File: src/rtl/fifo_pop_ctrl_if.sv
// Bundle between fifo_pop_ctrl, the fifo read port it drains and the downstream
// stage. Master is the controller, slave is whoever sits around it.
interface fifo_pop_ctrl_if #(
  parameter int BITNUMBER = 6
);
  logic                 Fifo_empty;
  logic                 almost_empty;
  logic                 can_pop;
  logic [BITNUMBER-1:0] Fifo_Data_out;
  logic                 valid_read;
  logic                 Fifo_rd_error;
  logic                 Fifo_rd;
  logic                 out_ready;
  logic [BITNUMBER-1:0] data_out;
  logic                 data_valid;

  // Downstream handshake: a word moves on every clk edge where data_valid and
  // out_ready are both 1; data_out is held stable while data_valid && !out_ready.
  modport master (
    input  Fifo_empty, almost_empty, can_pop, Fifo_Data_out, valid_read,
           Fifo_rd_error, out_ready,
    output Fifo_rd, data_out, data_valid
  );

  modport slave (
    output Fifo_empty, almost_empty, can_pop, Fifo_Data_out, valid_read,
           Fifo_rd_error, out_ready,
    input  Fifo_rd, data_out, data_valid
  );
endinterface

File: src/rtl/fifo_pop_ctrl.sv
// Read-side master for a fifo with registered read latency: issues credit-limited
// pops, catches the returning words in a small skid buffer and re-presents them.
module fifo_pop_ctrl #(
  parameter int BITNUMBER  = 6,
  parameter int SKID_DEPTH = 4,
  parameter int RD_LAT     = 2,
  parameter int ERR_W      = 4
) (
  input  logic             clk,
  input  logic             reset,
  input  logic             enable_i,
  fifo_pop_ctrl_if.master  bus,
  output logic             idle_o,
  output logic [ERR_W-1:0] err_count_o,
  output logic [1:0]       state_o
);
  localparam int CW = $clog2(SKID_DEPTH) + 1;
  localparam int PW = (SKID_DEPTH > 1) ? $clog2(SKID_DEPTH) : 1;
  localparam logic [CW:0]      DEPTH_C  = (CW+1)'(SKID_DEPTH);
  localparam logic [CW-1:0]    FULL_C   = CW'(SKID_DEPTH);
  localparam logic [PW-1:0]    LAST_PTR = PW'(SKID_DEPTH - 1);
  localparam logic [ERR_W-1:0] ERR_MAX  = '1;

  if (SKID_DEPTH < RD_LAT + 1) begin : g_bad_depth
    $error("fifo_pop_ctrl: SKID_DEPTH must be at least RD_LAT+1");
  end

  typedef enum logic [1:0] {
    IDLE  = 2'b00,
    READ  = 2'b01,
    WAIT  = 2'b10,
    FLUSH = 2'b11
  } state_e;

  state_e               state_q, state_d;
  logic                 fifo_rd_q, fifo_rd_d;
  logic [CW-1:0]        outst_q, outst_d;
  logic [CW-1:0]        cnt_q, cnt_d;
  logic [PW-1:0]        wr_ptr_q, wr_ptr_d;
  logic [PW-1:0]        rd_ptr_q, rd_ptr_d;
  logic [ERR_W-1:0]     err_q, err_d;
  logic [BITNUMBER-1:0] mem_q [SKID_DEPTH];

  logic [CW:0] committed;
  logic        credit_ok, skid_full, spurious, overflow;
  logic        rsp_ok, wr_en, rd_en, dv, err_event;

  function automatic logic [PW-1:0] ptr_inc(input logic [PW-1:0] p);
    return (p == LAST_PTR) ? '0 : p + 1'b1;
  endfunction

  // A pop currently on Fifo_rd is not yet in outst_q, so it is charged here too.
  assign committed = {1'b0, outst_q} + {1'b0, cnt_q} + {{CW{1'b0}}, fifo_rd_q};
  assign credit_ok = committed < DEPTH_C;
  assign skid_full = (cnt_q == FULL_C);
  assign spurious  = bus.valid_read && (outst_q == '0);
  assign overflow  = bus.valid_read && skid_full;
  assign rsp_ok    = bus.valid_read && !spurious;
  assign wr_en     = rsp_ok && !skid_full;
  assign dv        = (cnt_q != '0);
  assign rd_en     = dv && bus.out_ready;
  assign err_event = bus.Fifo_rd_error || spurious || overflow;

  always_comb begin
    outst_d  = outst_q;
    cnt_d    = cnt_q;
    wr_ptr_d = wr_ptr_q;
    rd_ptr_d = rd_ptr_q;
    err_d    = err_q;
    case ({fifo_rd_q, rsp_ok})
      2'b10:   outst_d = outst_q + 1'b1;
      2'b01:   outst_d = outst_q - 1'b1;
      default: outst_d = outst_q;
    endcase
    case ({wr_en, rd_en})
      2'b10:   cnt_d = cnt_q + 1'b1;
      2'b01:   cnt_d = cnt_q - 1'b1;
      default: cnt_d = cnt_q;
    endcase
    if (wr_en) wr_ptr_d = ptr_inc(wr_ptr_q);
    if (rd_en) rd_ptr_d = ptr_inc(rd_ptr_q);
    if (err_event && (err_q != ERR_MAX)) err_d = err_q + 1'b1;
  end

  // The almost_empty term covers the pop already on Fifo_rd, which the fifo's
  // empty flag does not reflect until the following cycle.
  always_comb begin
    state_d   = state_q;
    fifo_rd_d = 1'b0;
    case (state_q)
      IDLE: begin
        if (enable_i) state_d = READ;
      end
      READ: begin
        if (!enable_i)      state_d = FLUSH;
        else if (!credit_ok) state_d = WAIT;
        fifo_rd_d = enable_i && bus.can_pop && !bus.Fifo_empty && credit_ok &&
                    !(fifo_rd_q && bus.almost_empty);
      end
      WAIT: begin
        if (!enable_i)      state_d = FLUSH;
        else if (credit_ok) state_d = READ;
      end
      FLUSH: begin
        if (outst_q == '0) state_d = IDLE;
      end
      default: state_d = IDLE;
    endcase
  end

  always_ff @(posedge clk) begin
    if (!reset) begin
      state_q   <= IDLE;
      fifo_rd_q <= 1'b0;
      outst_q   <= '0;
      cnt_q     <= '0;
      wr_ptr_q  <= '0;
      rd_ptr_q  <= '0;
      err_q     <= '0;
    end else begin
      state_q   <= state_d;
      fifo_rd_q <= fifo_rd_d;
      outst_q   <= outst_d;
      cnt_q     <= cnt_d;
      wr_ptr_q  <= wr_ptr_d;
      rd_ptr_q  <= rd_ptr_d;
      err_q     <= err_d;
    end
  end

  always_ff @(posedge clk) begin
    if (reset && wr_en) mem_q[wr_ptr_q] <= bus.Fifo_Data_out;
  end

  assign bus.Fifo_rd    = fifo_rd_q;
  assign bus.data_valid = dv;
  assign bus.data_out   = dv ? mem_q[rd_ptr_q] : '0;
  assign idle_o         = (state_q == IDLE) && (outst_q == '0) && (cnt_q == '0);
  assign err_count_o    = err_q;
  assign state_o        = state_q;
endmodule

File: src/flat_wrapper.sv
// flat-port wrapper written by rule: the top's interface ports become plain ports
module fifo_pop_ctrl_flat 
#(
  parameter int BITNUMBER  = 6,
  parameter int SKID_DEPTH = 4,
  parameter int RD_LAT     = 2,
  parameter int ERR_W      = 4
)
  (clk, reset, enable_i, idle_o, err_count_o, state_o, bus_Fifo_empty, bus_almost_empty, bus_can_pop, bus_Fifo_Data_out, bus_valid_read, bus_Fifo_rd_error, bus_out_ready, bus_Fifo_rd, bus_data_out, bus_data_valid);
  fifo_pop_ctrl_if #(.BITNUMBER(BITNUMBER)) bus_i ();
  input  logic clk;
  input  logic reset;
  input  logic enable_i;
  output logic idle_o;
  output logic [ERR_W-1:0] err_count_o;
  output logic [1:0] state_o;
  input wire logic [$bits(bus_i.Fifo_empty)-1:0] bus_Fifo_empty;
  input wire logic [$bits(bus_i.almost_empty)-1:0] bus_almost_empty;
  input wire logic [$bits(bus_i.can_pop)-1:0] bus_can_pop;
  input wire logic [$bits(bus_i.Fifo_Data_out)-1:0] bus_Fifo_Data_out;
  input wire logic [$bits(bus_i.valid_read)-1:0] bus_valid_read;
  input wire logic [$bits(bus_i.Fifo_rd_error)-1:0] bus_Fifo_rd_error;
  input wire logic [$bits(bus_i.out_ready)-1:0] bus_out_ready;
  output wire logic [$bits(bus_i.Fifo_rd)-1:0] bus_Fifo_rd;
  output wire logic [$bits(bus_i.data_out)-1:0] bus_data_out;
  output wire logic [$bits(bus_i.data_valid)-1:0] bus_data_valid;
  assign bus_i.Fifo_empty = bus_Fifo_empty;
  assign bus_i.almost_empty = bus_almost_empty;
  assign bus_i.can_pop = bus_can_pop;
  assign bus_i.Fifo_Data_out = bus_Fifo_Data_out;
  assign bus_i.valid_read = bus_valid_read;
  assign bus_i.Fifo_rd_error = bus_Fifo_rd_error;
  assign bus_i.out_ready = bus_out_ready;
  assign bus_Fifo_rd = bus_i.Fifo_rd;
  assign bus_data_out = bus_i.data_out;
  assign bus_data_valid = bus_i.data_valid;
  fifo_pop_ctrl #(.BITNUMBER(BITNUMBER), .SKID_DEPTH(SKID_DEPTH), .RD_LAT(RD_LAT), .ERR_W(ERR_W)) u_core (.clk(clk), .reset(reset), .enable_i(enable_i), .bus(bus_i), .idle_o(idle_o), .err_count_o(err_count_o), .state_o(state_o));
endmodule
File: config.mk
export PLATFORM = ihp-sg13g2
export DESIGN_NAME = fifo_pop_ctrl_flat
export DESIGN_NICKNAME = d
export VERILOG_FILES = /design/src/rtl/fifo_pop_ctrl_if.sv /design/src/rtl/fifo_pop_ctrl.sv /design/src/flat_wrapper.sv
export SDC_FILE = /design/constraint.sdc
export NUM_CORES = 1
export LEC_CHECK = 0
export BUFFER_PORTS_ARGS = -buffer_cell sg13g2_buf_2
export CORE_MARGIN = 20
export CORE_UTILIZATION = 40
export CTS_CLUSTER_DIAMETER = 120
export DETAILED_ROUTE_END_ITERATION = 8
export GPL_ROUTABILITY_DRIVEN = 0
export HOLD_SLACK_MARGIN = 0.15
export SETUP_SLACK_MARGIN = 0.2
export SLEW_MARGIN = 20
export SYNTH_ARGS = -nofsm -noshare
export SYNTH_HDL_FRONTEND = slang
export SYNTH_SLANG_ARGS = --single-unit
File: constraint.sdc
create_clock -name clk -period 1.4 [get_ports clk]
set_input_delay 0.21 -clock clk [delete_from_list [all_inputs] [get_ports clk]]
set_output_delay 0.21 -clock clk [all_outputs]
set_load 0.05 [all_outputs]
==> results by group, run 1 <==
Pwr
  – PwrDens: 635.5 nW/um^2
  – Leakage: ~300 nW
  – VDD IR-drop max: ~5.6 mV

Final layout
  – Final instance area: 5013 um^2
  – Final-layout fill cell count: around 530
  – Layout area overhead: 24.97%
  – Fin nets: roughly 320
  – Post-layout util: a little over half
  – Share of layout cells above drive strength 1: between 10% and 20%
  – Antenna diodes: 0
  – Leading cell type in the layout, fill and taps excluded: tiehi
  – Most frequent cells in the layout: tiehi, dfrbpq_1, buf_2

STA
  – Hold_ws: approximately 170 ps
  – Max-fanout violation count: 0
  – Max Clk Rate: around 0.82 GHz
  – Period utilisation layout: 87.48%
  – Unrepaired setup endpoints after global routing: yes
  – Fin. Hold Viols: 0
  – Tmin final: between 1000 and 1500 ps
  – Final setup TNS: 0 ps
  – Worst-margin pin slew: 195.9 ps
  – Max-slew violations: 0
  – Slew headroom: 92.19%
  – Final setup fails: 0
  – Final WS setup: around 180 ps
  – Layout Skew: between 4 and 5 ps

Placement
  – IO Port Bufs: 29
  – Post-DP HPWL: ~5000 um
  – Dpl ws: about 80 ps
  – Placed inst area: approximately 4600 um^2

Routing
  – Initial drt markers: 86
  – Routed length per instance: approximately 22 um
  – Total routed wirelength: between 6000 and 7000 um
  – DR vias/cell: ~5.4
  – DRT Pass-1 Iters: 4
  – Antenna viol nets, final: 0
  – DR DRC count: 0
  – Vias: around 1600

Global routing
  – Initial antenna violation count: 0
  – Global Route Usage Sum: under 10%
  – Pin count of the biggest net entering global routing: 9
  – Vias in the first global route: 1754
  – GRT Residual Overflow: 0
  – First-pass GRT wire length: 10780 um

Critical path
  – Worst EP required: 1190 ps
  – Top Family by Delay on Critical Path: buffers and inverters
  – CP Launch Type: register
  – Critical-path top delay cell: dfrbpq_2
  – Crit path depth: 5
  – CP Launch Point: u_core.cnt_q[0]
  – Cell mode on critical path: buf_8
  – CP Max Fanout: 2
  – Worst r2r path cells: 7
  – Critical path class: reg2out
  – Crit. End Element: output pin
  – CP peak stage delay: 200 ps
  – Bufs and invs on worst path: 3
  – FF-to-FF Start: u_core.outst_q[2]
  – Worst R2R End: u_core.mem_q[1][5]
  – Critical Path End: idle_o
  – CP Cell Sequence: buf_8, or3_1, buf_2, nor4_2, buf_8
  – Worst R2R Setup Slack: between 300 and 400 ps
  – Worst EP arrival: 1010 ps

CTS
  – Clock Sinks: between 40 and 50
  – TritonCTS buffer count: 9
  – H-tree depth: 3
  – Clk Latency, worst-skew pair: about 230 ps
  – Clock tree root buffer cell: buf_4
  – CTS tree: done
  – Maximum root-to-sink buffer count: 2
  – Clk slew on worst S/H paths: 50 ps

Floorplan
  – Core Box Area: about 9400 um^2
  – Starting Density: approximately 43%
  – Die width: approximately 140 um
  – Total die area: about 20000 um^2
  – Die Y-Extent: approximately 140 um
  – FP Rows: 25
  – Tapcell Cnt: 0
  – I/O pins: 30

Yosys
  – Main area contributors after synthesis: dfrbpq_1, mux2_1, mux4_1, o21ai_1, a21oi_1
  – Avg Synthesized Cell Area: 19.57 um^2
  – Synthesis Warnings: 1
  – Yosys top cell area share: between 50 and 60%
  – Synth cell types: 34
  – Top_reg_cell synth: dfrbpq_1
  – Syn Inst Count: about 210
  – Synth area leader: dfrbpq_1
  – Mapped cell area: about 4000 um^2
  – Sequential-to-total area share from yosys stat: 52.51%
  – #FFs+latches synth: 43

Outcome
  – Status: completed

Job
  – Max cap viols: 0

Hold path
  – Worst Hold Class: in2reg
==> flip-flops by register name, indices dropped and copies added, names as in the netlist, named ones only <==
register and cells:
u_core.bus.Fifo_rd 1, u_core.mem_q 24, u_core.state_o 2, u_core.rd_ptr_q 2
u_core.wr_ptr_q 2, u_core.outst_q 3, u_core.cnt_q 3, u_core.err_count_o 4
==> what timing repair did <==
item                       CTS  global route
setup endpoints to repair   29            18
gates cloned                 0             0
pin swaps                    5             2
hold buffers                 1             0
hold endpoints to repair     1             0
gates resized for setup     19             8
setup buffers                9             0
==> layout make-up <==
type,instances,area [um^2],share of cell area (%)
clock buffers,9,130.6,2.606
clock inverters,5,27.22,0.5429
inverters,12,65.32,1.303
multi-input cells,138,1729,34.49
flip-flops and latches,43,2112,42.13
tie cells,43,312.1,6.225
repair buffers,57,636.9,12.70
==> worst min path at each step <==
stage | cells after the start | endpoint | startpoint | slack [ps]
2_1_floorplan | 2 | u_core.wr_ptr_q[1] | u_core.wr_ptr_q[1] | 290
3_3_place_gp | 1 | u_core.mem_q[0][0] | u_core.mem_q[0][0] | 310
5_1_grt | 4 | u_core.bus.Fifo_rd | bus_Fifo_empty | 170
6_report | 4 | u_core.bus.Fifo_rd | bus_Fifo_empty | 170
3_5_place_dp | 1 | u_core.mem_q[1][2] | u_core.mem_q[1][2] | 310
4_1_cts | 4 | u_core.bus.Fifo_rd | bus_Fifo_empty | 160
==> cell usage after synthesis (2+ instances only) <==
cell,count
dfrbpq_1,43
mux2_1,24
o21ai_1,15
inv_1,12
nand2_1,12
nor2_1,12
a21oi_1,11
nand2b_1,7
and2_1,6
buf_1,6
mux4_1,6
nand4_1,6
nor2b_1,6
nand3_1,5
nor4_1,4
xnor2_1,4
buf_4,3
nor3_1,3
xor2_1,3
and4_1,2
or3_1,2
==> routing by layer <==
| layer | routed length, um | GRT usage [%] |
|---|---|---|
| Metal4 | 109 | 0 |
| Metal3 | 2972 | 7.955 |
| Metal5 | 0 | 0 |
| Metal2 | 3641 | 12.53 |
==> worst min-delay path: stages <==
cell	delay, ps
buf_2	50
a21oi_1	30
nand4_1	50
nor3_1	30
==> where the power goes <==
group | internal, mW | switching [mW] | total [mW]
combinational | 0.354 | 0.311 | 0.665
sequential | 1.92 | 0.0777 | 2.00
clock | 0.247 | 0.279 | 0.526
total | 2.52 | 0.668 | 3.19
==> stage by stage <==
stage | total power, mW | std cells
final | 3.186 | 307
after global routing | 3.317 | 307
after CTS | 3.193 | 307
after detailed placement | 2.610 | 283
after global placement | 2.598 | 283
after floorplan | 2.491 | 247
==> cell families after synthesis <==
group,count (synthesis),share of synthesized area (%)
AO/OA/AOI/OAI,29,6.829
other,1,0.1809
buffers and inverters,23,4.613
multiplexers,31,17.05
AND/OR/NAND/NOR,71,16.28
flip-flops,43,52.51
XOR/XNOR,7,2.533
No activity file was read; power rests on OpenSTA's default activity.
==> inputs of run 2 (changes only) <==
--- a/config.mk
+++ b/config.mk
@@ -12,6 +12,7 @@
 export DETAILED_ROUTE_END_ITERATION = 8
 export GPL_ROUTABILITY_DRIVEN = 0
 export HOLD_SLACK_MARGIN = 0.15
+export REMOVE_ABC_BUFFERS = 1
 export SETUP_SLACK_MARGIN = 0.2
 export SLEW_MARGIN = 20
 export SYNTH_ARGS = -nofsm -noshare
==> run 2 against run 1 <==
Effect of this change: total power about the same; count of clock-buffer cells in the layout unchanged; setup slack got worse by 16 ps; clock power rose by 2%; first-iteration DRC count is 20% lower; non-clock buffer count down 2; critical path depth is 1 lower; flip-flop and latch count is the same; critical endpoint unchanged; largest power group unchanged.
==> results by group, run 2 (synthesis results as in run 1) <==
Outcome
  – Status: completed

Global routing
  – Metal4 Usage GRT: 0% (unchanged)
  – GRT Metal2 Usage: 12.39% (-0.14 points)
  – First-pass GRT wire length: 10760 um (-0.20%)
  – GRT Residual Overflow: 0 (unchanged)
  – Initial antenna violation count: 0 (unchanged)
  – Global Route Usage Sum: 5.028% (+0.046 points)
  – GRT busiest layer: Metal2
  – Global-route Metal3 utilization: 8.225% (+0.27 points)
  – Pin count of the biggest net entering global routing: 9 (unchanged)
  – Vias in the first global route: 1724 (-1.7%)

STA
  – Layout Skew: 7.035 ps (+2.349 ps)
  – Hold_ws: 178.0 ps (+5.709 ps)
  – Unrepaired setup endpoints after global routing: yes
  – Max-slew violations: 0 (unchanged)
  – Tmin final: 1240 ps (+15.71 ps)
  – Slew headroom: 92.15% (about the same)
  – Worst-margin pin slew: 196.8 ps (+0.9246 ps)
  – Period utilisation layout: 88.60% (+1.1 points)
  – Max-fanout violation count: 0 (unchanged)
  – Final WS setup: 159.6 ps (-15.71 ps)
  – Fin. Hold Viols: 0 (unchanged)
  – Max Clk Rate: 0.8062 GHz (-1.3%)
  – Final setup fails: 0 (unchanged)
  – Final setup TNS: 0 ps (unchanged)

Floorplan
  – Total die area: 19640 um^2 (unchanged)
  – Starting Density: 42.52% (unchanged)
  – I/O pins: 30 (unchanged)
  – Tapcell Cnt: 0 (unchanged)
  – Core Box Area: 9435 um^2 (unchanged)
  – Die Y-Extent: 140.1 um (unchanged)
  – FP Rows: 25 (unchanged)
  – Die width: 140.1 um (unchanged)

CTS
  – TritonCTS buffer count: 9 (unchanged)
  – CTS tree: done
  – Clk Latency, worst-skew pair: 230 ps (about the same)
  – Maximum root-to-sink buffer count: 2 (unchanged)
  – H-tree depth: 3 (unchanged)
  – Clock tree root buffer cell: buf_4
  – Clk slew on worst S/H paths: 50 ps (about the same)
  – Clock Sinks: 43 (unchanged)

Pwr
  – Leakage: 301.9 nW (-0.32%)
  – Sw Ratio: 21.22% (+0.26 points)
  – PwrDens: 636.4 nW/um^2 (+0.14%)
  – Clock power frac: 16.9% (+0.4 points)
  – Overall Power: 3.183 mW (about the same)
  – VDD IR-drop max: 4.225 mV (-24%)
  – Sequential power share: 62.5% (about the same)
  – Switching pwr: 0.6754 mW (+1.2%)
  – Combinational power share: 20.6% (-0.3 points)
  – P_int: 2.508 mW (-0.41%)

Critical path
  – CP peak stage delay: 210 ps (about the same)
  – FF-to-FF Start: u_core.outst_q[2]
  – CP Launch Type: register
  – Worst r2r path cells: 7 (unchanged)
  – CP Cell Sequence: buf_8, or3_1, nor4_2, buf_8
  – Critical-path top delay cell: or3_1
  – Crit. End Element: output pin
  – Worst R2R End: u_core.mem_q[1][0]
  – Critical path class: reg2out
  – Cell mode on critical path: buf_8
  – CP Max Fanout: 5 (+3)
  – Worst EP arrival: 1030 ps (+20 ps)
  – Worst EP required: 1190 ps (about the same)
  – Worst R2R Setup Slack: 290 ps (-40 ps)

Routing
  – Vias: 1626 (-1.4%)
  – Total routed wirelength: 6767 um (+0.64%)
  – Routed length per instance: 22.19 um (+1.3%)
  – DRT Pass-1 Iters: 4 (unchanged)
  – Initial drt markers: 69 (-20%)
  – DR DRC count: 0 (unchanged)
  – Antenna viol nets, final: 0 (unchanged)
  – DR vias/cell: 5.331 (-0.75%)

Placement
  – IO Port Bufs: 29 (unchanged)
  – Post-DP HPWL: 4982 um (-1.2%)
  – DP Cell Count: 282 (-0.35%)
  – Dpl ws: 99.64 ps (+19.83 ps)

Hold path
  – Hold path cells: 3 (-1)
  – HP Start: enable_i
  – Worst Hold Class: in2reg
  – Hold Crit Endpoint: u_core.bus.Fifo_rd

Final layout
  – Max FFs per register: 24 (unchanged)
  – Final std cells w/o fill: 305 (-0.65%)
  – Most frequent cells in the layout: tiehi, dfrbpq_1, mux2_1, buf_2, inv_1
  – Layout area overhead: 24.69%
  – Leading cell type in the layout, fill and taps excluded: tiehi
  – Share of layout cells above drive strength 1: 18.69% (-1.2 points)
  – Reg with most FFs: u_core.mem_q
  – Fin nets: 317 (-0.63%)
  – Antenna diodes: 0 (unchanged)

Job
  – Max cap viols: 0 (unchanged)
[run 2: cell count changes in the layout (fill, tap and decap cells not counted)]
| cell | delta |
|---|---|
| buf_4 | -6 |
| buf_1 | +2 |
| buf_8 | +3 |
| buf_2 | -1 |
[run 2: worst max path at each step]
stage,from,endpoint,cells after the start
2_1_floorplan,u_core.cnt_q[2],idle_o,2
3_3_place_gp,u_core.outst_q[0],u_core.mem_q[3][2],5
3_5_place_dp,u_core.outst_q[2],u_core.mem_q[0][2],5
4_1_cts,u_core.outst_q[2],idle_o,4
5_1_grt,u_core.cnt_q[2],idle_o,4
6_report,u_core.cnt_q[2],idle_o,4
[run 2: through the flow]
step                      utilization, %  cell area [um^2]
after floorplan                        -              4197
after global placement             48.58              4583
after detailed placement           48.58              4583
after CTS                          52.35              4939
after global routing               53.02              5002
final                              53.02              5002
[run 2: power groups by stage]
stage / combinational [mW] / clock [mW] / sequential, mW
after floorplan: 0.408 / 0 / 2.03
after global placement: 0.582 / 0 / 2.01
after detailed placement: 0.585 / 0 / 2.01
after CTS: 0.644 / 0.558 / 1.99
after global routing: 0.711 / 0.601 / 2.00
final: 0.656 / 0.537 / 1.99
[run 2: repair_timing]
action / in CTS / in global routing
hold buffers: 1 / 0
endpoints found under the setup margin: 31 / 17
setup buffers: 6 / 2
gates resized for setup: 19 / 9
endpoints found under the hold margin: 1 / 0
pin swaps: 5 / 2
[run 2: layout make-up]
class / count / area (um^2)
Clock buffer: 9 / 130.6
Clock inverter: 5 / 27.22
Fill cell: 536 / 4433
Inverter: 12 / 65.32
Multi-Input combinational cell: 138 / 1729
Sequential cell: 43 / 2112
Tie cell: 43 / 312.1
Timing Repair Buffer: 55 / 626.0
[run 2: routing by layer]
layer	up-vias	wire length [um]
Metal5	-	0
Metal4	0	153
Metal3	26	2950
Metal2	689	3662
Metal1	911	-
[run 2: worst max-delay path, delay by kind of cell (launching register included)]
kind / cells / cell delay (ps)
and+or+nand+nor: 2 / 390
buffers and inverters: 2 / 210
DFF: 1 / 200
==> inputs of run 3 (changes only) <==
--- a/config.mk
+++ b/config.mk
@@ -6,7 +6,8 @@
 export NUM_CORES = 1
 export LEC_CHECK = 0
 export BUFFER_PORTS_ARGS = -buffer_cell sg13g2_buf_2
-export CORE_MARGIN = 20
+export CORE_ASPECT_RATIO = 1.4
+export CORE_MARGIN = 24
 export CORE_UTILIZATION = 40
 export CTS_CLUSTER_DIAMETER = 120
 export DETAILED_ROUTE_END_ITERATION = 8
==> run 3 against run 2 <==
Effect of this change: global-route usage fell by 0.58 points; die area up 12%; flip-flop and latch count did not move; clock skew decreased by 0.70 ps; sequential power about the same; critical endpoint unchanged; largest power group unchanged; highest routed layer unchanged.
==> results by group, run 3 (synthesis results as in run 1) <==
Floorplan
  – Total die area: 22080 um^2 (+12%)
  – Die Y-Extent: 166.5 um (+19%)
  – Die width: 132.6 um (-5.4%)
  – FP Rows: 30 (+20%)
  – Core Box Area: 9580 um^2 (+1.5%)
  – I/O pins: 30 (unchanged)
  – Starting Density: 41.87% (-0.64 points)
  – Tapcell Cnt: 0 (unchanged)

Critical path
  – Critical path class: reg2out
  – Crit. End Element: output pin
  – CP Max Fanout: 3 (-2)
  – Worst EP arrival: 1000 ps (-30 ps)
  – CP Launch Type: register
  – Worst EP required: 1190 ps (about the same)

Final layout
  – Register area: 2112 um^2 (unchanged)
  – Multi-input logic area: 1729 um^2 (unchanged)
  – Reg with most FFs: u_core.mem_q
  – Max FFs per register: 24 (unchanged)
  – Most frequent cells in the layout: tiehi, dfrbpq_1, buf_2
  – Layout area overhead: 23.65%
  – Antenna diodes: 0 (unchanged)
  – Final-layout fill cell count: 565 (+5.4%)
  – Final instance area: 4961 um^2 (-0.83%)
  – Share of layout cells above drive strength 1: 18.69% (unchanged)
  – Leading cell type in the layout, fill and taps excluded: tiehi
  – Fin nets: 317 (unchanged)

Placement
  – Placed inst area: 4585 um^2 (about the same)
  – Post-DP HPWL: 5060 um (+1.6%)
  – Dpl ws: 60.79 ps (-38.85 ps)
  – IO Port Bufs: 29 (unchanged)

STA
  – Layout Skew: 6.339 ps (-0.6962 ps)
  – Period utilisation layout: 86.52% (-2.1 points)
  – Final setup fails: 0 (unchanged)
  – Final WS setup: 188.7 ps (+29.07 ps)
  – Max-slew violations: 0 (unchanged)
  – Max Clk Rate: 0.8256 GHz (+2.4%)
  – Fin. Hold Viols: 0 (unchanged)
  – Tmin final: 1211 ps (-29.07 ps)
  – Slew headroom: 91.63% (-0.52 points)
  – Unrepaired setup endpoints after global routing: yes
  – Max-fanout violation count: 0 (unchanged)
  – Worst-margin pin slew: 209.8 ps (+13.03 ps)

Global routing
  – Vias in the first global route: 1723 (-0.058%)
  – First-pass GRT wire length: 10980 um (+2.1%)
  – GRT Metal2 Usage: 11.32% (-1.1 points)
  – GRT Residual Overflow: 0 (unchanged)
  – Global Route Usage Sum: 4.453% (-0.58 points)
  – Pin count of the biggest net entering global routing: 9 (unchanged)
  – Metal4 Usage GRT: 0% (unchanged)
  – Global-route Metal3 utilization: 6.946% (-1.3 points)
  – Initial antenna violation count: 0 (unchanged)
  – GRT busiest layer: Metal2

Routing
  – DRT Pass-1 Iters: 4 (unchanged)
  – DR DRC count: 0 (unchanged)
  – Antenna viol nets, final: 0 (unchanged)
  – Routed length per instance: 22.41 um (+1.0%)
  – DR vias/cell: 5.370 (+0.74%)
  – Initial drt markers: 78 (+13%)
  – Vias: 1638 (+0.74%)
  – Total routed wirelength: 6835 um (+1.0%)

CTS
  – TritonCTS buffer count: 9 (unchanged)
  – Clk Latency, worst-skew pair: 230 ps (about the same)
  – Clock tree root buffer cell: buf_4
  – Clock Sinks: 43 (unchanged)
  – Clk slew on worst S/H paths: 40 ps (about the same)
  – H-tree depth: 3 (unchanged)
  – CTS tree: done
  – Maximum root-to-sink buffer count: 2 (unchanged)

Job
  – Max cap viols: 0 (unchanged)

Hold path
  – Worst Hold Class: in2reg

Pwr
  – Leakage: 309.2 nW (+2.4%)
  – VDD IR-drop max: 6.256 mV (+48%)
  – PwrDens: 639.1 nW/um^2 (+0.42%)

Outcome
  – Status: completed
run 3: cell count changes in the layout (fill, tap and decap cells not counted):
cell / delta
buf_2: +1
buf_4: +3
buf_8: -4
run 3: through the flow:
stage               hold slack (ps)  TNS (ps)  util (%)  total power, mW  cells
global route                  168.1         0     51.78            3.315    305
detailed placement            311.8         0     47.86            2.602    282
floorplan                     290.1    -104.1         -            2.436    236
CTS                           170.4         0     51.14            3.173    302
global placement              308.9         0     47.86            2.595    282
finish                        187.9         0     51.78            3.170    305
run 3: critical path, cell delays in order (launching register included):
cell and delay (ps):
dfrbpq_2 200, buf_8 70, or3_1 210, nor4_2 170
buf_8 130
run 3: per-layer routing:
layer | vias to the layer above | wire length (um)
Metal1 | 914 | -
Metal2 | 712 | 3869
Metal3 | 12 | 2907
Metal4 | 0 | 58
Metal5 | - | 0
run 3: cell type report:
class | count | share of cell area [%]
inverters | 12 | 1.317
flip-flops and latches | 43 | 42.57
clock inverters | 5 | 0.5486
multi-input cells | 138 | 34.86
clock buffers | 9 | 2.634
repair buffers | 55 | 11.78
tie cells | 43 | 6.291
run 3: power breakdown:
part / switching, mW / internal, mW
combinational: 0.312 / 0.341
sequential: 0.0727 / 1.92
clock: 0.280 / 0.247
run 3: final timing paths:
path | cells after the start | slack [ps] | endpoint | start
setup / recovery | 4 | 190 | idle_o | u_core.cnt_q[0]
hold / removal | 4 | 190 | u_core.bus.Fifo_rd | bus_Fifo_empty
setup reg to reg | 7 | 300 | u_core.mem_q[1][2] | u_core.outst_q[2]
hold reg to reg | 1 | 320 | u_core.mem_q[1][3] | u_core.mem_q[1][3]
run 3: repair_timing:
action | CTS | global route
gates resized for setup | 15 | 7
hold buffers | 1 | 0
setup buffers | 5 | 3
endpoints found under the setup margin | 26 | 16
endpoints found under the hold margin | 1 | 0
pin swaps | 5 | 2
gates cloned | 0 | 0
